===== src/rtl/sm_rr_scheduler.sv =====
// sm_rr_scheduler
// Shares one sequential multiplier between NUM_REQ requesters. One operand pair
// is accepted at a time over a valid/ready handshake. Requesters are granted in
// round-robin order. The accepted pair is launched into the multiplier with a
// one-cycle start pulse. After MUL_LAT cycles the product is captured and
// returned, tagged with the index of the requester that sent it.
//
// Transaction flow: IDLE -> START -> WAIT -> RESP -> IDLE.
// Exactly one transaction is in flight at any time.

module sm_rr_scheduler #(
  parameter int NUM_REQ = 4,   // number of requesters, 2..8
  parameter int W       = 4,   // operand width; the product is 2*W bits
  parameter int MUL_LAT = 10   // cycles from the start pulse to a valid product, >= 1
) (
  input  logic                       i_clk,
  input  logic                       i_rst,          // synchronous, active-low
  input  logic [NUM_REQ-1:0]         i_req_valid,
  input  logic [W*NUM_REQ-1:0]       i_req_mr,
  input  logic [W*NUM_REQ-1:0]       i_req_md,
  output logic [NUM_REQ-1:0]         o_req_ready,
  output logic                       o_resp_valid,
  output logic [$clog2(NUM_REQ)-1:0] o_resp_id,
  output logic [2*W-1:0]             o_resp_product,
  input  logic                       i_resp_ready,
  output logic                       o_mul_start,
  output logic [W-1:0]               o_mul_mr,
  output logic [W-1:0]               o_mul_md,
  input  logic [2*W-1:0]             i_mul_product
);

  localparam int ID_W  = $clog2(NUM_REQ);
  localparam int CNT_W = (MUL_LAT > 1) ? $clog2(MUL_LAT) : 1;

  // The WAIT countdown starts at MUL_LAT-1. The product is therefore sampled
  // at the end of the MUL_LAT-th cycle after the start pulse.
  localparam logic [CNT_W-1:0] CNT_LOAD    = CNT_W'(MUL_LAT - 1);
  // NUM_REQ in the one-bit-wider width used by the wrap-around scan.
  localparam logic [ID_W:0]    NUM_REQ_EXT = (ID_W+1)'(NUM_REQ);

  typedef enum logic [1:0] {
    ST_IDLE,
    ST_START,
    ST_WAIT,
    ST_RESP
  } state_t;

  state_t             r_state;
  state_t             w_state_nxt;

  logic [ID_W-1:0]    r_ptr;           // highest-priority requester for the next grant
  logic [ID_W-1:0]    r_id;            // owner of the in-flight / returned transaction
  logic [W-1:0]       r_mul_mr;
  logic [W-1:0]       r_mul_md;
  logic [CNT_W-1:0]   r_cnt;
  logic [2*W-1:0]     r_resp_product;

  logic               w_grant_found;
  logic [ID_W-1:0]    w_grant_id;
  logic [ID_W:0]      w_scan_idx;
  logic [NUM_REQ-1:0] w_grant_onehot;
  logic [ID_W-1:0]    w_ptr_nxt;
  logic [W-1:0]       w_sel_mr;
  logic [W-1:0]       w_sel_md;
  logic               w_xfer;
  logic               w_cnt_zero;

  // Round-robin search: the first valid requester at or above the pointer, with wrap-around.
  always_comb begin
    // NOTE: every variable written here gets a default first, so no path leaves it unassigned and no latch is inferred.
    w_grant_found = 1'b0;
    w_grant_id    = '0;
    w_scan_idx    = '0;
    for (int k = 0; k < NUM_REQ; k++) begin
      w_scan_idx = {1'b0, r_ptr} + (ID_W+1)'(k);
      if (w_scan_idx >= NUM_REQ_EXT) begin
        w_scan_idx = w_scan_idx - NUM_REQ_EXT;
      end
      if (!w_grant_found && i_req_valid[w_scan_idx[ID_W-1:0]]) begin
        w_grant_found = 1'b1;
        w_grant_id    = w_scan_idx[ID_W-1:0];
      end
    end
  end

  // Operand slice of the granted requester.
  always_comb begin
    w_sel_mr = '0;
    w_sel_md = '0;
    for (int k = 0; k < NUM_REQ; k++) begin
      if (w_grant_id == ID_W'(k)) begin
        w_sel_mr = i_req_mr[W*k +: W];
        w_sel_md = i_req_md[W*k +: W];
      end
    end
  end

  assign w_grant_onehot = NUM_REQ'(w_grant_found) << w_grant_id;

  // A grant is offered only while idle. While any other transaction is open,
  // every requester sees ready low.
  assign o_req_ready = (r_state == ST_IDLE) ? w_grant_onehot : '0;
  assign w_xfer      = |(i_req_valid & o_req_ready);

  // The pointer moves just past the winner, wrapping from NUM_REQ-1 to 0.
  assign w_ptr_nxt   = (w_grant_id == ID_W'(NUM_REQ - 1)) ? '0 : w_grant_id + ID_W'(1);

  assign w_cnt_zero  = (r_cnt == '0);

  // State register; reset from any state drops the in-flight transaction.
  always_ff @(posedge i_clk) begin
    // NOTE: sequential state uses non-blocking assignments, so every register samples pre-edge values.
    if (!i_rst) begin
      r_state <= ST_IDLE;
    end else begin
      r_state <= w_state_nxt;
    end
  end

  // Next-state logic and the state-decoded strobes (start pulse, response valid).
  always_comb begin
    w_state_nxt  = r_state;
    o_mul_start  = 1'b0;
    o_resp_valid = 1'b0;
    case (r_state)
      ST_IDLE: begin
        if (w_xfer) begin
          w_state_nxt = ST_START;
        end
      end
      ST_START: begin
        o_mul_start = 1'b1;
        w_state_nxt = ST_WAIT;
      end
      ST_WAIT: begin
        if (w_cnt_zero) begin
          w_state_nxt = ST_RESP;
        end
      end
      ST_RESP: begin
        o_resp_valid = 1'b1;
        if (i_resp_ready) begin
          w_state_nxt = ST_IDLE;
        end
      end
      default: begin
        w_state_nxt = ST_IDLE;
      end
    endcase
  end

  // Datapath registers: accept capture, latency countdown and product capture.
  always_ff @(posedge i_clk) begin
    if (!i_rst) begin
      r_ptr          <= '0;
      r_id           <= '0;
      r_mul_mr       <= '0;
      r_mul_md       <= '0;
      r_cnt          <= '0;
      r_resp_product <= '0;
    end else begin
      // The operands stay in these registers until the next accept. This holds
      // the multiplier inputs stable for the whole transaction.
      if (w_xfer) begin
        r_ptr    <= w_ptr_nxt;
        r_id     <= w_grant_id;
        r_mul_mr <= w_sel_mr;
        r_mul_md <= w_sel_md;
      end
      case (r_state)
        ST_START: begin
          r_cnt <= CNT_LOAD;
        end
        ST_WAIT: begin
          if (w_cnt_zero) begin
            r_resp_product <= i_mul_product;
          end else begin
            r_cnt <= r_cnt - CNT_W'(1);
          end
        end
        default: begin
        end
      endcase
    end
  end

  assign o_resp_id      = r_id;
  assign o_resp_product = r_resp_product;
  assign o_mul_mr       = r_mul_mr;
  assign o_mul_md       = r_mul_md;

endmodule


===== config.mk =====
export PLATFORM = ihp-sg13g2
export DESIGN_NAME = sm_rr_scheduler
export DESIGN_NICKNAME = d
export VERILOG_FILES = /design/src/rtl/sm_rr_scheduler.sv
export SDC_FILE = /design/constraint.sdc
export NUM_CORES = 1
export LEC_CHECK = 0
export ABC_CLOCK_PERIOD_IN_PS = 1800
export BUFFER_PORTS_ARGS = -buffer_cell sg13g2_buf_4
export CAP_MARGIN = 20
export CORE_AREA = 18 18 127 98
export CTS_CLUSTER_SIZE = 8
export DETAILED_ROUTE_END_ITERATION = 6
export DIE_AREA = 0 0 145 116
export GPL_ROUTABILITY_DRIVEN = 0
export GPL_TIMING_DRIVEN = 0
export HOLD_SLACK_MARGIN = 0.06
export PLACE_DENSITY = 0.71
export SYNTH_ARGS = -nofsm -noshare
export SYNTH_HDL_FRONTEND = slang
export SYNTH_SLANG_ARGS = --single-unit

===== constraint.sdc =====
create_clock -name i_clk -period 1.8 [get_ports i_clk]
set_input_delay 0.09 -clock i_clk [delete_from_list [all_inputs] [get_ports i_clk]]
set_output_delay 0.09 -clock i_clk [all_outputs]
set_load 0.1 [all_outputs]

== Word level (Yosys, flattened, before mapping) ==
Index checks and enable logic that the tools add are counted.

* Output and inout bits: 24
* Bits in registers: 26
* Word-level logic and storage cells: 88
* Input port bits: 47

* $lt $le $gt $ge: 8
* Add/subtract/negate cells: 9
* Mux-type cells: 38
* Shifts and indexed selects: 1
* Reduce and logical (&&, ||, !) cells: 14
* Bitwise logic cells: 1
* Equal/unequal tests: 10

{| class="wikitable"
|+ Operators by type and width
! operator !! count
|-
| $mux W4 || 10
|-
| $mux W2 || 12
|-
| $lt A2 B3 Y1 const B || 4
|-
| $mux W1 || 10
|-
| $ge A3 B3 Y1 const B || 3
|-
| $bmux W1 S2 || 4
|-
| $eq A2 B2 Y1 const B || 4
|-
| $ne A2 B2 Y1 const B || 4
|-
| $pmux W2 S4 || 1
|-
| $pmux W4 S2 || 1
|-
| $sub A2 B1 Y2 const B || 4
|-
| $add A2 B2 Y3 const B || 2
|-
| $and A4 B4 Y4 || 1
|-
| $eq A2 B1 Y1 const B || 2
|-
| $logic_not A2 Y1 || 2
|-
| $logic_not A4 Y1 || 1
|-
| $reduce_and A2 Y1 || 2
|-
| $reduce_or A4 Y1 || 1
|-
| $shl A1 B2 Y4 || 1
|-
| $sub A4 B1 Y4 const B || 1
|-
| $add A2 B1 Y3 const B || 1
|-
| $ge A2 B3 Y1 const B || 1
|-
| $logic_and A1 B1 Y1 || 3
|-
| $logic_not A1 Y1 || 3
|-
| 3 further kinds || 3
|}

== Logic depth before layout (Yosys ltp) ==
Gate-level depths: netlist of the first run.

* Depth in word-level cells: 20
* Mapped depth: 6
* Mapped depth without buffers: 5

== Least setup slack after synthesis of the first run ==
OpenSTA, ideal clock, no wires.

* Path kind: register to output
* From: register r_ptr[1]
* To: output o_req_ready[3]
* Slack: -167 ps
* Cell stages (with the launch flop): 6
* Data required time: 1,710 ps
* Buffers on the path: 1
* Arrival time: 1,877 ps
* Cell sequence: dfrbpq_1 -> mux2_1 -> a221oi_1 -> buf_8 -> nand2_1 -> nor3_1

* Longest elaborated chain between the ends: 16
* Elaborated cells between the ends (all ways): 39
* Those cells by class: 7 x add/sub; 4 x order compare; 1 x shift; 21 x mux; 6 x reduce/logical

{| class="wikitable"
|+ Ends and longest elaborated chain
! element !! line !! RTL
|-
| start, declared || 51 || <nowiki>logic [ID_W-1:0] r_ptr;</nowiki>
|-
| start signal, assigned || 165 || <nowiki>r_ptr <= w_ptr_nxt;</nowiki>
|-
| branches (longest 14 deep; another with $add A2 B1 Y3) || n/a ||
|-
| $shl A1 B2 Y4 (*) || 98 || <nowiki>assign w_grant_onehot = NUM_REQ'(w_grant_found) << w_grant_id;</nowiki>
|-
| $mux W4 (*) || 102 || <nowiki>assign o_req_ready = (r_state == ST_IDLE) ? w_grant_onehot : '0;</nowiki>
|-
| end, declared || 21 || <nowiki>output logic [NUM_REQ-1:0] o_req_ready,</nowiki>
|}

Every way passes the cells marked *. The select of a mux whose other input is x is not followed.

== Worst setup path after layout of the first run ==
Ends and elaborated chain as after synthesis.

==> results of run 1 <==
cell type report:
cell class | count | area, um2 | share of cell area
Inverter | 39 | 212 | 0.0502
Clock inverter | 2 | 10.9 | 0.00258
Clock buffer | 5 | 72.6 | 0.0172
Tie cell | 26 | 189 | 0.0447
Sequential cell | 26 | 1270 | 0.301
Buffer | 7 | 87.1 | 0.0206
Timing Repair Buffer | 81 | 1110 | 0.263
Multi-Input combinational cell | 106 | 1270 | 0.301
Yosys cell counts:
master | number | area, um2
sg13g2_buf_2 | 2 | 18.1
sg13g2_o21ai_1 | 14 | 127
sg13g2_tiehi | 1 | 7.26
sg13g2_a22oi_1 | 3 | 32.5
sg13g2_buf_8 | 2 | 47.2
sg13g2_buf_1 | 3 | 21.8
sg13g2_mux2_1 | 21 | 381
sg13g2_nor4_2 | 1 | 21.8
sg13g2_dfrbpq_1 | 26 | 1270
sg13g2_a21oi_1 | 8 | 72.6
sg13g2_mux2_2 | 4 | 79.8
sg13g2_nor2b_1 | 4 | 36.3
sg13g2_nor2_1 | 12 | 87.1
sg13g2_nand2_1 | 5 | 36.3
sg13g2_nor4_1 | 3 | 32.7
sg13g2_and2_1 | 9 | 81.6
sg13g2_nor3_1 | 5 | 45.4
sg13g2_nand3b_1 | 1 | 12.7
sg13g2_nand2_2 | 1 | 10.9
sg13g2_nand2b_1 | 3 | 27.2
sg13g2_xnor2_1 | 1 | 14.5
sg13g2_inv_1 | 39 | 212
sg13g2_a221oi_1 | 11 | 160
worst paths after layout:
| kind | start | to | slack (ns) | depth (start not counted) |
|---|---|---|---|---|
| min reg2reg | o_resp_id[0]$_SDFFE_PN0P_ | o_resp_id[0]$_SDFFE_PN0P_ | 0.32 | 2 |
| min | i_rst | o_resp_product[0]$_SDFFE_PN0P_ | 0.14 | 3 |
| max reg2reg | r_ptr[1]$_SDFFE_PN0P_ | o_mul_mr[3]$_SDFFE_PN0P_ | 0.26 | 8 |
| max | r_ptr[1]$_SDFFE_PN0P_ | o_req_ready[3] | 0.23 | 8 |
timing repair:
action                                  CTS  global route
hold buffers                              1             0
endpoints found under the hold margin     1             0
endpoints found under the setup margin    2             3
setup buffers                             2             0
pin swaps                                 1             0
gates resized for setup                   0             3
worst register-to-register path, delay by kind of cell, from the launching register on:
kind / cells / stage delay, ns
AOI/OAI and AO/OA: 2 / 0.31
buffers and inverters: 4 / 0.47
DFF: 1 / 0.24
muxes: 2 / 0.37
registers in the layout, summed over array words and instances, names as in the netlist:
signal and cells:
o_mul_mr 4, r_ptr 2, r_cnt 4, r_state 2, o_resp_id 2, o_mul_md 4, o_resp_product 8
cell usage in the layout, fill, tap and decap left out, drive strengths merged:
master / count
nand2b: 3
nor2b: 4
dfrbpq: 26
inv: 41
a22oi: 3
mux2: 25
o21ai: 14
dlygate4sd3: 1
a21oi: 8
nor3: 5
a221oi: 11
nor4: 4
and2: 9
buf: 92
nand3b: 1
tiehi: 26
nand2: 6
xnor2: 1
nor2: 12
per-stage QoR:
step	util	cells	hold WS (ns)
after floorplan	-	204	0.162
after global placement	0.493	274	0.244
after detailed placement	0.500	282	0.243
after CTS	0.514	292	0.130
after global routing	0.515	292	0.132
final	0.515	292	0.139
where the power goes:
group | total (W) | switching, W | internal [W]
clock | 0.000231 | 0.000125 | 0.000106
sequential | 0.000900 | 0.0000285 | 0.000872
combinational | 0.000670 | 0.000409 | 0.000260
total | 0.00180 | 0.000562 | 0.00124
layer usage:
layer   up-vias  GRT usage  routed length, um
Metal1      820          -                  -
Metal2      600      0.133               3610
Metal4        0          0                 42
Metal3       13     0.0898               2930
Metal5        -          0                  0
logic make-up after synthesis:
logic type / after synthesis / share of synthesized area
flip-flops: 26 / 0.449
XOR/XNOR: 1 / 0.00511
AND/OR/NAND/NOR: 44 / 0.138
other: 1 / 0.00256
buffers and inverters: 46 / 0.105
AO/OA/AOI/OAI: 36 / 0.138
multiplexers: 25 / 0.162
==> insert_results.sql, run 1 <==
INSERT INTO impl_metrics (metric_group, metric, value, unit) VALUES
('logic_synthesis', 'ys_types', '23', ''),
('sta', 'tightest_slew', '0.441', 'ns'),
('layout', 'final_design_area_no_fill', '4230', 'um2'),
('sta', 'fin_worst_skew', '0.00493', 'ns'),
('sta', 'final_report_setup_violation_count', '0', ''),
('clocking', 'cts.htree.levels', '2', ''),
('placed_design', 'port-buffer-count', '70', ''),
('floorplan', 'core_region_area', '8200', 'um2'),
('layout', 'fillers', '496', ''),
('global_route', 'antenna_violations_before_repair', '0', ''),
('placed_design', 'dp_hpwl', '5.51', 'mm'),
('power', 'vdd_ir_drop_max', '4380', 'uV'),
('sta', 'finalWorstSetupSlack', '0.229', 'ns'),
('sta', 'post-route-min-period', '1.57', 'ns'),
('setup_path', 'critical_path_class', 'flip-flop to primary output', ''),
('sta', 'rsz0062_at_grt', 'false', ''),
('global_route', 'grt_pass1_vias', '1607', ''),
('setup_path', 'critPathArrivalTime', '1.48', 'ns'),
('floorplan', 'die_area', '16800', 'um2'),
('clocking', 'cts_tree', 'done', ''),
('setup_path', 'cpMostUsedCell', 'sg13g2_buf_2', ''),
('setup_path', 'cp-end-kind', 'primary output', ''),
('layout', 'diodes', '0', ''),
('logic_synthesis', 'mappedNetlistArea', '2840', 'um2'),
('clocking', 'path_clk_slew', '0.05', 'ns'),
('power', 'finalPower', '0.00180', 'W'),
('sta', 'fanout_violations', '0', ''),
('floorplan', 'nWellTaps', '0', ''),
('setup_path', 'critical_path.startpoint_type', 'flip-flop', ''),
('floorplan', 'die_height', '116', 'um'),
('power', 'cellPowerDensity', '426', 'nW/um2'),
('placed_design', 'post_dp_cell_area', '4100', 'um2'),
('clocking', 'clk_latency', '0.19', 'ns'),
('setup_path', 'worst-path-buf-inv', '4', ''),
('sta', 'timing.final.max_slew_violations', '0', ''),
('route', 'vias', '1433', ''),
('clocking', 'clockRootBuffer', 'sg13g2_buf_4', ''),
('run_status', 'result_of_the_run', 'complete, no violations', ''),
('route', 'antenna_left', '0', ''),
('route', 'via_per_inst', '4.91', ''),
('floorplan', 'number_of_primary_i_o_pins', '71', ''),
('setup_path', 'cp_max_fanout', '8', ''),
('logic_synthesis', 'synth.yosys.seq_area_share', '0.449', ''),
('placed_design', 'post-place-ws', '0.0766', 'ns'),
('setup_path', 'path_cells', 'mux2_1 > a221oi_1 > buf_2 > buf_8 > buf_2 > nand2_2 > nor3_2 > buf_4', ''),
('setup_path', 'critical-path-slowest-cell', 'sg13g2_dfrbpq_1', ''),
('job', 'maxCapViolCount', '0', ''),
('layout', 'fin_nets', '339', ''),
('route', 'routedWlPerCell', '22.5', 'um'),
('floorplan', 'row_count', '20', ''),
('logic_synthesis', 'yosys_warnings', '1', ''),
('route', 'drt_pass1_iterations', '4', ''),
('global_route', 'grt_start_max_net_pins', '9', ''),
('logic_synthesis', 'syn-instance-count', '179', ''),
('global_route', 'grt_remaining_overflow', '0', ''),
('power', 'power_leakage', '273', 'nW'),
('setup_path', 'worstPathRequired', '1.71', 'ns'),
('clocking', 'clock_path_buffers', '2', ''),
('route', 'drt-total-wl', '6.58', 'mm'),
('global_route', 'track_usage', '0.0545', ''),
('global_route', 'global_route_wire_length_before_repair', '10.4', 'mm'),
('sta', 'achievable_freq', '637', 'MHz'),
('min_path', 'timing.hold.worst.class', 'primary input to flip-flop', ''),
('setup_path', 'cp_top_family', 'buffers and inverters', ''),
('floorplan', 'dieWidth', '145', 'um'),
('clocking', 'clock-sinks', '26', ''),
('layout', 'share_of_post_route_cells_with_drive_strength_above_1', '0.308', ''),
('logic_synthesis', 'flip_flop_and_latch_count_after_synthesis', '26', ''),
('route', 'dr.first_iter.drc_count', '97', ''),
('sta', 'final_min_period_over_clock_period', '0.873', ''),
('setup_path', 'critical-path-max-stage-delay', '0.24', 'ns'),
('sta', 'totalNegativeSetupSlack', '0', 'ns'),
('route', 'drt_drc_violations_left', '0', ''),
('sta', 'final_hold_viol_count', '0', ''),
('logic_synthesis', 'synth_area_per_cell', '15.9', 'um2'),
('layout', 'synthToLayoutAreaGrowth', '48.8', '%'),
('floorplan', 'starting_utilization_of_the_core_area', '0.346', ''),
('clocking', 'cts-buffers-inserted', '5', ''),
('sta', 'max_transition_margin', '0.824', '');
Note: power is estimated with default switching activity, not from simulation.
==> run 2, diff against run 1 <==
- ABC_AREA: not set -> 1
- CORE_AREA: 18 18 127 98 -> 18 18 132 101
- DIE_AREA: 0 0 145 116 -> 0 0 150 119
==> insert_results.sql, run 2 <==
INSERT INTO impl_metrics (metric_group, metric, value, unit) VALUES
('job', 'maxCapViolCount', '0', ''),
('floorplan', 'number_of_primary_i_o_pins', '71', ''),
('sta', 'post-route-min-period', '1.68', 'ns'),
('global_route', 'grt_remaining_overflow', '0', ''),
('setup_path', 'worstPathRequired', '1.71', 'ns'),
('clocking', 'cts_hold_buffers', '0', ''),
('logic_synthesis', 'synthTopCellsByArea', 'sg13g2_dfrbpq_1 41%, sg13g2_nand2_1 13%, sg13g2_a21oi_1 7.0%, sg13g2_nand3_1 7.0%, sg13g2_o21ai_1 5.8%', ''),
('layout', 'synthToLayoutAreaGrowth', '49.3', '%'),
('clocking', 'clockRootBuffer', 'sg13g2_buf_4', ''),
('layout', 'fillers', '560', ''),
('min_path', 'holdPathStages', '3', ''),
('layout', 'largest_register_ffs', '8', ''),
('sta', 'tightest_slew', '0.218', 'ns'),
('logic_synthesis', 'yosys_warnings', '1', ''),
('logic_synthesis', 'mappedNetlistArea', '3120', 'um2'),
('layout', 'final_non_filler_cell_total', '372', ''),
('placed_design', 'dp_hpwl', '6.91', 'mm'),
('clocking', 'cts_tree', 'done', ''),
('global_route', 'antenna_violations_before_repair', '0', ''),
('setup_path', 'cp-end-kind', 'primary output', ''),
('global_route', 'global_route_wire_length_before_repair', '12.7', 'mm'),
('global_route', 'track_usage', '0.0636', ''),
('floorplan', 'die_height', '119', 'um'),
('route', 'drt_pass1_iterations', '4', ''),
('logic_synthesis', 'synth.yosys.seq_area_share', '0.409', ''),
('sta', 'fin_worst_skew', '0.00712', 'ns'),
('logic_synthesis', 'ys_types', '25', ''),
('sta', 'max_transition_margin', '0.913', ''),
('sta', 'final_hold_viol_count', '0', ''),
('global_route', 'grt_pass1_vias', '1970', ''),
('logic_synthesis', 'syn-instance-count', '251', ''),
('floorplan', 'starting_utilization_of_the_core_area', '0.345', ''),
('sta', 'whs', '0.0984', 'ns'),
('floorplan', 'nWellTaps', '0', ''),
('route', 'antenna_left', '0', ''),
('sta', 'final_min_period_over_clock_period', '0.934', ''),
('layout', 'final_design_area_no_fill', '4650', 'um2'),
('setup_path', 'critPathArrivalTime', '1.59', 'ns'),
('clocking', 'clock_path_buffers', '2', ''),
('clocking', 'path_clk_slew', '0.05', 'ns'),
('placed_design', 'placed_cells_incl_taps', '355', ''),
('route', 'dr.first_iter.drc_count', '101', ''),
('logic_synthesis', 'synth_flop_cell', 'sg13g2_dfrbpq_1', ''),
('clocking', 'clock-sinks', '26', ''),
('min_path', 'timing.hold.worst.class', 'primary input to flip-flop', ''),
('sta', 'achievable_freq', '595', 'MHz'),
('route', 'vias', '1873', ''),
('min_path', 'worst_hold_path.endpoint', 'o_resp_product[6]$_SDFFE_PN0P_', ''),
('sta', 'final_report_setup_violation_count', '0', ''),
('logic_synthesis', 'synth_top_cell_by_area', 'sg13g2_dfrbpq_1', ''),
('floorplan', 'core_region_area', '9030', 'um2'),
('run_status', 'result_of_the_run', 'complete, no violations', ''),
('logic_synthesis', 'flip_flop_and_latch_count_after_synthesis', '26', ''),
('global_route', 'grt_start_max_net_pins', '9', ''),
('floorplan', 'die_area', '17900', 'um2'),
('power', 'vdd_ir_drop_max', '21000', 'uV'),
('logic_synthesis', 'post-synth-top-count-cell', 'sg13g2_nand2_1', ''),
('power', 'cellPowerDensity', '851', 'nW/um2'),
('sta', 'timing.final.max_slew_violations', '0', ''),
('floorplan', 'dieWidth', '150', 'um'),
('setup_path', 'reg2reg_from', 'r_ptr[0]$_SDFFE_PN0P_', ''),
('clocking', 'cts.htree.levels', '2', ''),
('clocking', 'cts-buffers-inserted', '5', ''),
('logic_synthesis', 'synth_common_cells', '54 x sg13g2_nand2_1, 33 x sg13g2_inv_1, 26 x sg13g2_dfrbpq_1', ''),
('min_path', 'holdCritStartpoint', 'i_mul_product[6]', ''),
('setup_path', 'worstRegToRegCells', '15', ''),
('floorplan', 'row_count', '21', ''),
('route', 'routedWlPerCell', '22.3', 'um'),
('setup_path', 'critical_path.startpoint_type', 'flip-flop', ''),
('setup_path', 'critical_path_class', 'flip-flop to primary output', ''),
('placed_design', 'port-buffer-count', '69', ''),
('layout', 'commonest_cells_after_routing_fill_and_taps_aside', '74 x sg13g2_buf_4, 52 x sg13g2_nand2_1, 35 x sg13g2_inv_1', ''),
('placed_design', 'post_dp_cell_area', '4380', 'um2'),
('route', 'drt_drc_violations_left', '0', ''),
('logic_synthesis', 'synth_area_per_cell', '12.4', 'um2'),
('layout', 'fin_nets', '419', ''),
('setup_path', 'cp_max_fanout', '8', ''),
('setup_path', 'reg2reg_to', 'o_mul_mr[3]$_SDFFE_PN0P_', ''),
('layout', 'diodes', '0', ''),
('route', 'drt-total-wl', '8.29', 'mm'),
('route', 'via_per_inst', '5.03', ''),
('sta', 'fanout_violations', '0', ''),
('layout', 'share_of_post_route_cells_with_drive_strength_above_1', '0.269', ''),
('layout', 'mostFrequentLayoutCell', 'sg13g2_buf_4', ''),
('clocking', 'clk_latency', '0.20', 'ns'),
('setup_path', 'regToRegSetupSlack', '0.18', 'ns'),
('logic_synthesis', 'post-synth-top-area-fraction', '0.409', ''),
('power', 'power_leakage', '301', 'nW');
==> run 2: changes by cell type after synthesis, moves of 6 or more <==
cell / before / now
sg13g2_a21oi_1: 8 / 24
sg13g2_a221oi_1: 11 / 0
sg13g2_and2_1: 9 / 0
sg13g2_inv_1: 39 / 33
sg13g2_mux2_1: 21 / 0
sg13g2_nand2_1: 5 / 54
sg13g2_nand3_1: 0 / 24
sg13g2_nor2_1: 12 / 22
sg13g2_nor2b_1: 4 / 12
sg13g2_o21ai_1: 14 / 20
==> run 2: report_power, final <==
part,switching (W),internal [W],total (W)
registers,0.0000762,0.00103,0.00111
logic,0.00166,0.000951,0.00261
clock network,0.000134,0.000106,0.000240
==> run 2: metrics by stage <==
step                      total power (W)  TNS [ns]  setup WS, ns   util
after floorplan                   0.00276         0         0.120      -
after global placement            0.00333         0         0.326  0.477
after detailed placement          0.00342   -0.0530       -0.0436  0.485
after CTS                         0.00377         0       0.00144  0.501
after global routing              0.00420   -0.0164       -0.0106  0.515
final                             0.00396         0         0.119  0.515
==> run 2: how the worst max path moves through the flow <==
stage / start / to / slack, ns / depth (start not counted)
after CTS: r_ptr[0]$_SDFFE_PN0P_ / o_req_ready[0] / 0.001 / 12
after global placement: r_ptr[0]$_SDFFE_PN0P_ / o_req_ready[3] / 0.33 / 13
final: r_ptr[0]$_SDFFE_PN0P_ / o_req_ready[1] / 0.12 / 14
after floorplan: r_ptr[0]$_SDFFE_PN0P_ / o_req_ready[0] / 0.12 / 9
after detailed placement: r_ptr[0]$_SDFFE_PN0P_ / o_req_ready[0] / -0.04 / 12
after global routing: r_ptr[0]$_SDFFE_PN0P_ / o_req_ready[0] / -0.01 / 13
==> run 2: cell families (layout without fill, tap and decap cells) <==
family	Yosys count	after routing	share of synthesized area
and+or+nand+nor	133	133	0.355
buffers and inverters	45	141	0.0967
AOI/OAI and AO/OA	44	44	0.128
DFF	26	26	0.409
xor gates and xnor gates	2	2	0.00932
other	1	26	0.00233
==> run 2: layer usage <==
| layer | routed length (um) | track usage | share of wire |
|---|---|---|---|
| Metal2 | 4170 | 0.144 | 0.50 |
| Metal3 | 4010 | 0.113 | 0.48 |
| Metal4 | 114 | 0 | 0.014 |
| Metal5 | 0 | 0 | 0 |
==> run 2: what timing repair did <==
| action | CTS | global route |
|---|---|---|
| setup buffers | 4 | 6 |
| gates resized for setup | 9 | 12 |
| pin swaps | 3 | 6 |
| setup endpoints to repair | 6 | 10 |
| endpoints found under the hold margin | 0 | 0 |
==> run 2: area by class of cell <==
type,instances,area [um2],share of cell area
clock inverters,2,10.9,0.00234
tie cells,26,189,0.0406
inverters,35,194,0.0417
flip-flops and latches,26,1280,0.274
plain buffers,10,122,0.0261
clock buffers,5,72.6,0.0156
multi-input cells,179,1560,0.335
repair buffers,89,1230,0.264
==> run 2: worst max-delay path, cell delays in order, from the launching register on <==
cell and delay [ns]:
sg13g2_dfrbpq_2 0.20, sg13g2_buf_1 0.09, sg13g2_inv_2 0.08, sg13g2_nand2_1 0.07
sg13g2_nand2_2 0.08, sg13g2_inv_1 0.04, sg13g2_nand2_1 0.08, sg13g2_nor2_1 0.07
sg13g2_nand2_1 0.06, sg13g2_nand3_1 0.05, sg13g2_nand2_2 0.12, sg13g2_buf_8 0.11
sg13g2_buf_8 0.08, sg13g2_nor3_2 0.12, sg13g2_buf_8 0.14
